<file path="config.mk">
export PLATFORM = asap7
export DESIGN_NAME = cnt_capture_flat
export DESIGN_NICKNAME = d
export VERILOG_FILES = /design/src/rtl/cnt_capture_if.sv /design/src/rtl/cnt_capture.sv /design/src/flat_wrapper.sv
export SDC_FILE = /design/constraint.sdc
export NUM_CORES = 1
export LEC_CHECK = 0
export BUFFER_PORTS_ARGS = -buffer_cell BUFx2_ASAP7_75t_R
export CELL_PAD_IN_SITES_DETAIL_PLACEMENT = 0
export CELL_PAD_IN_SITES_GLOBAL_PLACEMENT = 1
export CORE_MARGIN = 1
export CORE_UTILIZATION = 52
export CORNER = BC
export CTS_BUF_LIST = BUFx8_ASAP7_75t_R
export DETAILED_ROUTE_END_ITERATION = 12
export GPL_ROUTABILITY_DRIVEN = 0
export GPL_TIMING_DRIVEN = 0
export PLACE_DENSITY = 0.91
export RECOVER_POWER = 25
export SLEW_MARGIN = 20
export SYNTH_ARGS = -nofsm -noshare
export SYNTH_HDL_FRONTEND = slang
export SYNTH_SLANG_ARGS = --single-unit
</file>
<file path="constraint.sdc">
# times in ps, capacitances in fF
create_clock -name clk -period 690 [get_ports clk]
set_clock_uncertainty 20 [all_clocks]
set_input_delay 69 -clock clk [delete_from_list [all_inputs] [get_ports clk]]
set_output_delay 69 -clock clk [all_outputs]
set_load 1 [all_outputs]
</file>
<file path="src/rtl/cnt_capture_if.sv">
// Capture-timer bus: control/measured-signal inputs and captured-result outputs.
interface cnt_capture_if #(
  parameter int width = 32
);
  logic             en;
  logic             sig;
  logic             ack;
  logic [width-1:0] period;
  logic [width-1:0] high;
  logic             valid;
  logic             ovf;
  logic             it;

  modport master (output en, sig, ack, input period, high, valid, ovf, it);
  modport slave  (input en, sig, ack, output period, high, valid, ovf, it);
endinterface

</file>
<file path="src/rtl/cnt_capture.sv">
// Input-capture timer: measures period (rise to rise) and high time (rise to fall)
// of an asynchronous signal in clk cycles, with saturation flag and sticky interrupt.
module cnt_capture #(
  parameter int width = 32
) (
  input  logic          clk,
  input  logic          rst,
  cnt_capture_if.slave  bus
);
  localparam logic [width-1:0] CNT_MAX = '1;
  localparam logic [width-1:0] CNT_ONE = width'(1);

  typedef enum logic [1:0] {IDLE, WAIT_LOW, WAIT_RISE, RUN} state_t;

  state_t           state_q, state_d;
  logic             sync1_q, s_q, s_dly_q;
  logic [width-1:0] pcnt_q, pcnt_d;
  logic             sat_q, sat_d;
  logic [width-1:0] hlat_q, hlat_d;
  logic [width-1:0] period_q, period_d;
  logic [width-1:0] high_q, high_d;
  logic             ovf_q, ovf_d;
  logic             valid_q, valid_d;
  logic             it_q, it_d;
  logic             rise, fall;

  assign rise = s_q & ~s_dly_q;
  assign fall = ~s_q & s_dly_q;

  always_ff @(posedge clk) begin
    if (rst) begin
      state_q  <= IDLE;
      sync1_q  <= 1'b0;
      s_q      <= 1'b0;
      s_dly_q  <= 1'b0;
      pcnt_q   <= '0;
      sat_q    <= 1'b0;
      hlat_q   <= '0;
      period_q <= '0;
      high_q   <= '0;
      ovf_q    <= 1'b0;
      valid_q  <= 1'b0;
      it_q     <= 1'b0;
    end else begin
      state_q  <= state_d;
      sync1_q  <= bus.sig;
      s_q      <= sync1_q;
      s_dly_q  <= s_q;
      pcnt_q   <= pcnt_d;
      sat_q    <= sat_d;
      hlat_q   <= hlat_d;
      period_q <= period_d;
      high_q   <= high_d;
      ovf_q    <= ovf_d;
      valid_q  <= valid_d;
      it_q     <= it_d;
    end
  end

  always_comb begin
    state_d  = state_q;
    pcnt_d   = pcnt_q;
    sat_d    = sat_q;
    hlat_d   = hlat_q;
    period_d = period_q;
    high_d   = high_q;
    ovf_d    = ovf_q;
    valid_d  = 1'b0;
    if (!bus.en) begin
      state_d = IDLE;
      pcnt_d  = '0;
      sat_d   = 1'b0;
      hlat_d  = '0;
    end else begin
      unique case (state_q)
        IDLE: state_d = WAIT_LOW;
        // Both sync stages must show low: a freshly reset pipeline reads 0
        // even while sig is high, which would otherwise let a fake rise arm.
        WAIT_LOW: if (!sync1_q && !s_q) state_d = WAIT_RISE;
        WAIT_RISE: begin
          if (rise) begin
            state_d = RUN;
            pcnt_d  = CNT_ONE;
            sat_d   = 1'b0;
            hlat_d  = CNT_MAX;
          end
        end
        RUN: begin
          if (rise) begin
            period_d = pcnt_q;
            high_d   = hlat_q;
            ovf_d    = sat_q;
            valid_d  = 1'b1;
            pcnt_d   = CNT_ONE;
            sat_d    = 1'b0;
            hlat_d   = CNT_MAX;
          end else begin
            // pcnt holds at max, so a late fall latches max as well.
            if (pcnt_q == CNT_MAX) sat_d = 1'b1;
            else                   pcnt_d = pcnt_q + CNT_ONE;
            if (fall) hlat_d = pcnt_q;
          end
        end
        default: state_d = IDLE;
      endcase
    end
    it_d = valid_d | (it_q & ~bus.ack);
  end

  assign bus.period = period_q;
  assign bus.high   = high_q;
  assign bus.valid  = valid_q;
  assign bus.ovf    = ovf_q;
  assign bus.it     = it_q;
endmodule

</file>
<file path="src/flat_wrapper.sv">
// flat-port wrapper written by rule: the top's interface ports become plain ports
module cnt_capture_flat 
#(
  parameter int width = 32
)
  (clk, rst, bus_en, bus_sig, bus_ack, bus_period, bus_high, bus_valid, bus_ovf, bus_it);
  cnt_capture_if #(.width(width)) bus_i ();
  input  logic clk;
  input  logic rst;
  input wire logic [$bits(bus_i.en)-1:0] bus_en;
  input wire logic [$bits(bus_i.sig)-1:0] bus_sig;
  input wire logic [$bits(bus_i.ack)-1:0] bus_ack;
  output wire logic [$bits(bus_i.period)-1:0] bus_period;
  output wire logic [$bits(bus_i.high)-1:0] bus_high;
  output wire logic [$bits(bus_i.valid)-1:0] bus_valid;
  output wire logic [$bits(bus_i.ovf)-1:0] bus_ovf;
  output wire logic [$bits(bus_i.it)-1:0] bus_it;
  assign bus_i.en = bus_en;
  assign bus_i.sig = bus_sig;
  assign bus_i.ack = bus_ack;
  assign bus_period = bus_i.period;
  assign bus_high = bus_i.high;
  assign bus_valid = bus_i.valid;
  assign bus_ovf = bus_i.ovf;
  assign bus_it = bus_i.it;
  cnt_capture #(.width(width)) u_core (.clk(clk), .rst(rst), .bus(bus_i));
endmodule
</file>
### Yosys cells after proc, flatten, opt, wreduce, memory -nomap -nowiden

Index checks and enable logic that the tools add are counted.

* register bits after elaboration: 137

* reductions and logical operators: 12
* equality and inequality tests: 9
* bitwise gates (word level): 8
* add/sub/neg operators: 1
* muxes and demuxes: 18

Operators with widths (number)
* 32-bit 2-to-1 mux: 6
* 32-bit one-hot mux with 2 select lines: 2
* 32-bit by 1-bit adder with 32-bit output (second input constant): 1
* 32-bit == test (second input constant): 1
* 3-bit AND reduction: 5
* 1-bit 2-to-1 mux: 6
* 3-bit by 1-bit != test with 1-bit output (second input constant): 2
* 2-bit one-hot mux with 3 select lines: 1
* 2-bit == test (second input constant): 2
* 2-bit 2-to-1 mux: 2
* 2-bit by 1-bit != test with 1-bit output (second input constant): 2
* 1-bit inverter: 4
* 1-bit bitwise AND: 3
* 3-bit by 2-bit != test with 1-bit output (second input constant): 1
* 3-bit nonzero test: 1
* 2-bit by 1-bit == test with 1-bit output (second input constant): 1
* 1-bit zero test: 2
* 2-bit zero test: 1
* 1-bit one-hot mux with 2 select lines: 1
* 2-bit nonzero test: 1
* 2-bit OR reduction: 1
* 1-bit logical AND: 1
* 1-bit OR: 1

### Longest topological paths before layout

Gate-level depths: netlist of run 1.

* depth in word-level cells: 6
* mapped depth: 8
* gate-level depth less buffers: 5

### Worst setup path before layout of run 1

No wires, ideal clock.

* path kind: register to register
* start point: register u_core.pcnt_q[0]
* end point: register u_core.pcnt_q[18]
* data arrival time: 202.2 ps
* stages on the path, launching flop included: 7
* clock period less this slack: 232.3 ps
* slack: 457.7 ps
* library setup time: 10.1 ps
* data required time: 659.9 ps
* cell sequence: DFFHQNx1 -> OR3x1 -> OR4x1 -> BUFx6f -> OR3x1 -> AO32x1 -> OA211x2

* word-level cells in the longest chain between the ends: 4
* elaborated cells between the ends (all ways): 7
* those cells by class: add/sub (1); eq/ne (2); mux (3); reduce/logical (1)

Ends and longest elaborated chain
* start: declaration: line cnt_capture.sv:17 `logic [width-1:0] pcnt_q, pcnt_d;`
* start signal: assignment: line cnt_capture.sv:49 `pcnt_q <= pcnt_d;`
* 32-bit by 1-bit adder with 32-bit output: line cnt_capture.sv:100 `else pcnt_d = pcnt_q + CNT_ONE;`
* 32-bit 2-to-1 mux: line cnt_capture.sv:99 `if (pcnt_q == CNT_MAX) sat_d = 1'b1;`
* 32-bit 2-to-1 mux: line cnt_capture.sv:89 `if (rise) begin`
* 32-bit one-hot mux with 2 select lines: line cnt_capture.sv:75 `unique case (state_q)`

Parallel ways exist; a longest one is shown, timed or not. The select of a mux whose other input is x is not followed.
A chain may end at the register's enable or synchronous reset.

### Worst setup path in the final report of run 1

* start point: register u_core.s_q
* end point: register u_core.high_q[24], in the netlist u_core.bus.high[24]

* word-level cells in the longest chain between the ends: 2

Ends and longest elaborated chain
* start: declaration: line cnt_capture.sv:16 `logic sync1_q, s_q, s_dly_q;`
* start signal: assignment: line cnt_capture.sv:47 `s_q <= sync1_q;`
* 1-bit bitwise AND: line cnt_capture.sv:27 `assign rise = s_q & ~s_dly_q;`
* 3-bit AND reduction (no line)
* end signal: assignment: line cnt_capture.sv:53 `high_q <= high_d;`
* end: declaration: line cnt_capture.sv:21 `logic [width-1:0] high_q, high_d;`

Every way passes these cells.

==> results of run 1 <==
[registers in the layout, indices dropped and copies added (netlist names)]
| name | cells |
|---|---|
| u_core.bus.period | 32 |
| u_core.bus.high | 32 |
| u_core.s_dly_q | 1 |
| u_core.bus.ovf | 1 |
| u_core.sat_q | 1 |
| u_core.sync1_q | 1 |
| u_core.pcnt_q | 32 |
| u_core.state_q | 2 |
| u_core.bus.it | 1 |
| u_core.s_q | 1 |
| u_core.bus.valid | 1 |
| u_core.hlat_q | 32 |
[per-layer routing]
layer / vias to the layer above / share of wire, %
M7: - / 0
M3: 437 / 49
M6: 0 / 0
M5: 0 / 3.9
M4: 77 / 9.1
M1: 2576 / -
M2: 3669 / 38
[placed cells by master, fill, tap and decap left out]
master	Yosys	routed
BUFx2	48	119
BUFx8	0	21
INVx1	94	95
AO32x1	3	3
DFFHQNx1	137	137
OR3x1	40	40
AND4x1	4	4
OA31x2	1	1
AND2x4	1	1
INVx5	0	2
AO221x1	1	1
AND5x1	14	14
AOI221x1	3	3
AO21x1	17	17
OR4x1	20	20
BUFx4f	2	2
OA21x2	14	14
OR5x1	6	6
OR2x2	13	13
BUFx6f	5	5
BUFx3	6	6
OA211x2	75	75
AO221x2	1	1
AO211x2	1	1
NOR2x1	6	6
AND2x2	7	7
OAI21x1	3	3
NAND2x1	104	104
OR3x2	1	1
INVx4	0	4
AND3x1	29	29
AOI211x1	18	18
AO31x2	2	2
NOR3x1	3	3
INVx3	0	2
AOI22x1	11	11
AOI21x1	3	3
INVx2	0	2
NAND3x2	1	1
[path summary, 6_finish.rpt]
kind	slack, ps	end	from	depth (start not counted)
max reg2reg	438	u_core.bus.high[24]	u_core.s_q	7
min reg2reg	18	u_core.s_q	u_core.sync1_q	1
min	10	u_core.s_q	rst	2
max	438	u_core.bus.high[24]	u_core.s_q	7
[power by group through the flow]
| stage | registers, W | logic, W | clock network [W] |
|---|---|---|---|
| global route | 0.000301 | 0.0000150 | 0.000276 |
| global placement | 0.000311 | 0.0000140 | 0 |
| finish | 0.000302 | 0.0000144 | 0.000265 |
| floorplan | 0.000311 | 0.0000113 | 0 |
| detailed placement | 0.000311 | 0.0000143 | 0 |
| CTS | 0.000302 | 0.0000143 | 0.000267 |
[area by class of cell]
type | count | area, um^2
clock inverters | 11 | 0.860
flip-flops and latches | 137 | 39.9
inverters | 94 | 4.11
repair buffers | 71 | 5.18
well taps | 96 | 2.80
multi-input cells | 402 | 42.5
clock buffers | 21 | 3.67
plain buffers | 61 | 4.99
fillers | 889 | 67.4
[cells by family (layout without fill, tap and decap cells)]
kind of cell,count (synthesis),in the layout,synth area share [%]
compound gates,153,153,21.1
buf+inv,155,258,9.94
flops,137,137,43.6
simple gates,249,249,25.4
[worst max-delay path, stage by stage (launching register included)]
cell and delay (ps):
DFFHQNx1 55, INVx1 29, AND4x1 27, BUFx2 20
BUFx2 29, BUFx3 28, NAND2x1 8, OA211x2 26
[stage by stage]
| stage | setup WS [ps] | utilization (%) | area (um^2) |
|---|---|---|---|
| 2_1_floorplan | 458 | - | 91.6 |
| 5_1_grt | 429 | 60.7 | 104 |
| 6_report | 438 | 60.7 | 104 |
| 3_3_place_gp | 421 | 58.1 | 99.5 |
| 3_5_place_dp | 421 | 58.1 | 99.5 |
| 4_1_cts | 440 | 60.7 | 104 |
==> flow_summary.ini, run 1 <==
[outcome]
status = finished clean

[sta]
max_freq_mhz = 3960
rsz0062_at_grt = false
setup_viol = 0
period_needed_ps = 252
drv_slew = 0
hold_ws_ps = 9.88
final-hold-violation-count = 0
fin_setup_tns_ps = 0
max-slew-margin-rel_pct = 83.7
finalCritPeriodShare_pct = 36.6
worst_slew_pin_slew_ps = 52.3

[clocking]
postCtsSetupBuffers = 0
h-tree-depth = 4
cts.hold.buffers_added = 0
clkLatencyLatePin_ps = 48
clock_sinks = 137
clockBufferDepth = 2
post_cts_resized = 0
cts.clk_slew.worst_paths_ps = 12
cts_tree = done
root_buffer = BUFx8
cts_buffers = 17

[finish]
syn2layout_area_growth_pct = 13.7
nets = 789
stdcell_count = 893
num_antenna_cells = 0
drive_above_1_share_pct = 35.1

[die]
die_x_um = 15.3
pin_count = 72
die_y_um = 15.3
die_area_um2 = 233
initial_core_util_pct = 53.4
core_area_um2 = 171
fp-row-count = 48

[yosys]
netlist_area_um2 = 91.6
yosysTopAreaCellShare_pct = 43.6
synth_commonest_cells = DFFHQNx1, NAND2x1, INVx1
syn-num-nets = 699
async_flop_share_pct = 0
yosysSeqAreaShare_pct = 43.6
syn-instance-count = 694
synth_most_common_cell = DFFHQNx1
yosysWarnings = 1
synth.area.top_cells = DFFHQNx1, NAND2x1, OA211x2, INVx1, BUFx2
synth-main-ff-cell = DFFHQNx1
ys_types = 34
synth_top_cell_by_area = DFFHQNx1
avgSynthCellArea_um2 = 0.132
synth-seq-cells = 137

[route]
m4WireLength_um = 174
wirelength_um = 1920
wl_m3_um = 937
drt_first_pass_iters = 4
vias = 6759
ant_nets = 0
drc = 0
wl_per_cell_um = 2.15
wl_m2_um = 734
drt_iter0_drc = 190
via_per_inst = 7.57

[global_route]
grt_pass1_vias = 6040
grt_max_degree = 17
grt_use_total_pct = 10.2
m4_usage_pct = 2.52
gr-total-overflow = 0
grt_pass1_wl_um = 3010
grt_use_m3_pct = 19.9
grtUsagem2_pct = 23.9
grt.busiest_layer = M2

[power]
seq_power_share_pct = 51.9
power_w = 0.000581
peakVddDrop_v = 0.00186
pwr-share-clk_pct = 45.7
p_int_w = 0.000450
comb_power_share_pct = 2.5
pwr_density_cell_nw_per_um2 = 5590
switchingPower_w = 0.000131
p_leak_nw = 70.5
switching_share_pct = 22.6

[placed_design]
dp_hpwl_um = 1460
place_inst = 861
port_buffers = 71

[setup_path]
worstPathMaxFanout = 10
end_kind = flip-flop
worstPathRequired_ps = 715
critical_path.startpoint_type = flip-flop
worstPathArrival_ps = 278
critical_path_class = flip-flop to flip-flop

[hold_path]
hold_class = primary input to flip-flop

[run]
max_cap_violations = 0
No activity file was read; power rests on OpenSTA's default activity.
==> inputs of run 2 (changes only) <==
--- a/config.mk
+++ b/config.mk
@@ -5,17 +5,18 @@
 export SDC_FILE = /design/constraint.sdc
 export NUM_CORES = 1
 export LEC_CHECK = 0
+export ABC_AREA = 1
 export BUFFER_PORTS_ARGS = -buffer_cell BUFx2_ASAP7_75t_R
 export CELL_PAD_IN_SITES_DETAIL_PLACEMENT = 0
 export CELL_PAD_IN_SITES_GLOBAL_PLACEMENT = 1
 export CORE_MARGIN = 1
-export CORE_UTILIZATION = 52
+export CORE_UTILIZATION = 49
 export CORNER = BC
 export CTS_BUF_LIST = BUFx8_ASAP7_75t_R
 export DETAILED_ROUTE_END_ITERATION = 12
 export GPL_ROUTABILITY_DRIVEN = 0
 export GPL_TIMING_DRIVEN = 0
-export PLACE_DENSITY = 0.91
+export PLACE_DENSITY = 0.87
 export RECOVER_POWER = 25
 export SLEW_MARGIN = 20
 export SYNTH_ARGS = -nofsm -noshare
==> constraint.sdc (replaced) <==
# times in ps, capacitances in fF
create_clock -name clk -period 240 [get_ports clk]
set_clock_uncertainty 20 [all_clocks]
set_input_delay 24 -clock clk [delete_from_list [all_inputs] [get_ports clk]]
set_output_delay 24 -clock clk [all_outputs]
set_load 1 [all_outputs]
==> flow_summary.ini, run 2 <==
[clocking]
clkLatencyLatePin_ps = 48
clock_sinks = 137
cts_tree = done
root_buffer = BUFx8
cts_buffers = 17
h-tree-depth = 4
cts.clk_slew.worst_paths_ps = 13
post_cts_resized = 0
clockBufferDepth = 2

[die]
core_area_um2 = 199
pin_count = 72
die_area_um2 = 264
initial_core_util_pct = 49.9
fp-row-count = 52
die_x_um = 16.3
die_y_um = 16.3

[finish]
stdcell_count = 1005
syn2layout_area_growth_pct = 13.8
final_util_pct = 56.8
most-common-layout-cells = INVx1, OA21x2, DFFHQNx1, BUFx2, NOR2x1
final_common_cell = INVx1
drive_above_1_share_pct = 41.7
nets = 893
num-fill-cells = 1069
num_antenna_cells = 0

[sta]
fin_setup_tns_ps = 0
rsz0062_at_grt = false
final-hold-violation-count = 0
max-slew-margin-rel_pct = 82.7
max_freq_mhz = 4340
drv_slew = 0
finalCritPeriodShare_pct = 95.9
hold_ws_ps = 3.37
period_needed_ps = 230
worst_slew_pin_slew_ps = 55.3
setup_viol = 0
fin_ws_ps = 9.73

[route]
wirelength_um = 1900
drc = 0
via_per_inst = 6.61
drt_first_pass_iters = 3
wl_m3_um = 896
wl_m2_um = 841
vias = 6648
drt_iter0_drc = 121
m4WireLength_um = 122
wl_per_cell_um = 1.89
ant_nets = 0

[power]
pwr-share-clk_pct = 45.2
switching_share_pct = 24.1
seq_power_share_pct = 50.3
pwr_density_cell_nw_per_um2 = 15200
p_leak_nw = 73.5
switchingPower_w = 0.000415
p_int_w = 0.00131
peakVddDrop_v = 0.00475
comb_power_share_pct = 4.5

[placed_design]
place_inst = 963
place_ws_ps = 6.44
dp_hpwl_um = 1460
port_buffers = 71

[setup_path]
cpPeakStageDelay_ps = 46
critical_path.startpoint_type = flip-flop
critical_path_class = flip-flop to flip-flop
worstPathRequired_ps = 264
worstPathMaxFanout = 10
crit_family = buffers and inverters
slowest_stage = DFFHQNx1
end_kind = flip-flop
crit_chain = INVx1 -> AND2x2 -> NAND2x1 -> INVx1 -> BUFx2 -> BUFx2 -> OA21x2
worstPathArrival_ps = 254
cp_num_buf_inv = 4

[global_route]
grt_use_total_pct = 8.96
grt_pass1_vias = 6228
gr-total-overflow = 0
grt_pass1_wl_um = 3030
grt_max_degree = 17

[yosys]
synth_most_common_cell = INVx1
avgSynthCellArea_um2 = 0.126
ys_types = 27
syn-instance-count = 788
synth-seq-cells = 137
async_flop_share_pct = 0
synth_top_cell_by_area = DFFHQNx1
yosysTopAreaCellShare_pct = 40.1
synth_comb_area_leader = compound AO/OA/AOI/OAI gates
synth_commonest_cells = INVx1, OA21x2, DFFHQNx1
syn-num-nets = 793
synth_xor_area_share_pct = 1.61
synth-main-ff-cell = DFFHQNx1
synth_compound_area_share_pct = 24.8
netlist_area_um2 = 99.6
synth_fa_ha_area_share_pct = 0
yosysWarnings = 1
yosysSeqAreaShare_pct = 40.1
synth.area.top_cells = DFFHQNx1, OA21x2, INVx1, NAND3x1, NOR2x1
synth-simple-area-share_pct = 23.0

[hold_path]
hold_class = primary input to flip-flop

[outcome]
status = finished clean

[run]
max_cap_violations = 0
==> run 2: cell count changes after synthesis, sizes merged, moves of 41 or more <==
cell   before  now
INV        94  149
NAND2     104   50
NOR2        6   61
OA21       14  140
OA211      75   29
OR3        41    0
==> run 2: path summary, 6_finish.rpt <==
check,end,slack [ps],cells past startpoint,startpoint
setup / recovery,u_core.bus.high[5],10,7,u_core.s_q
hold reg to reg,u_core.s_dly_q,21,1,u_core.s_q
hold / removal,u_core.hlat_q[7],3,4,bus_en
setup reg to reg,u_core.bus.high[5],10,7,u_core.s_q
==> run 2: per-stage QoR <==
step | instance area, um^2 | power [W]
after global placement | 108 | 0.000968
final | 113 | 0.00172
after global routing | 113 | 0.00176
after floorplan | 99.6 | 0.000958
after CTS | 113 | 0.00173
after detailed placement | 108 | 0.000968
==> run 2: power by group through the flow <==
stage / logic (W) / registers, W / clock network [W]
final: 0.0000771 / 0.000866 / 0.000779
after global routing: 0.0000805 / 0.000865 / 0.000812
after CTS: 0.0000774 / 0.000867 / 0.000784
after detailed placement: 0.0000741 / 0.000894 / 0
after global placement: 0.0000737 / 0.000894 / 0
after floorplan: 0.0000638 / 0.000894 / 0
==> run 2: routing by layer <==
layer	vias to the layer above	global-route usage [%]	part of all wire, %
M3	266	17.4	47
M4	53	2.44	6.4
M6	0	0	0
M2	3541	21.6	44
M1	2788	-	-
M5	0	2.24	2.3
M7	-	0	0
==> run 2: cell type report <==
class	instances	area [um^2]	area share (%)
Buffer	50	3.92	3.46
Clock inverter	12	1.31	1.16
Clock buffer	20	3.50	3.09
Multi-Input combinational cell	452	49.2	43.4
Tap cell	104	3.03	2.68
Sequential cell	137	39.9	35.2
Inverter	149	6.56	5.79
Timing Repair Buffer	81	5.90	5.21
==> run 2: tightest hold or removal path, delay by kind of cell <==
family,cells,cell delay (ps)
compound gates,2,26
buf+inv,1,12
simple gates,1,20
==> run 2: logic make-up (layout without fill, tap and decap cells) <==
logic type / Yosys count / count (layout)
AOI/OAI and AO/OA: 230 / 230
and+or+nand+nor: 212 / 212
buffers and inverters: 199 / 312
DFF: 137 / 137
xor gates and xnor gates: 10 / 10
==> run 2: what timing repair did <==
item                      in CTS  in global routing
hold endpoints to repair       5                  0
hold buffers                  10                  0
setup buffers                  0                  0
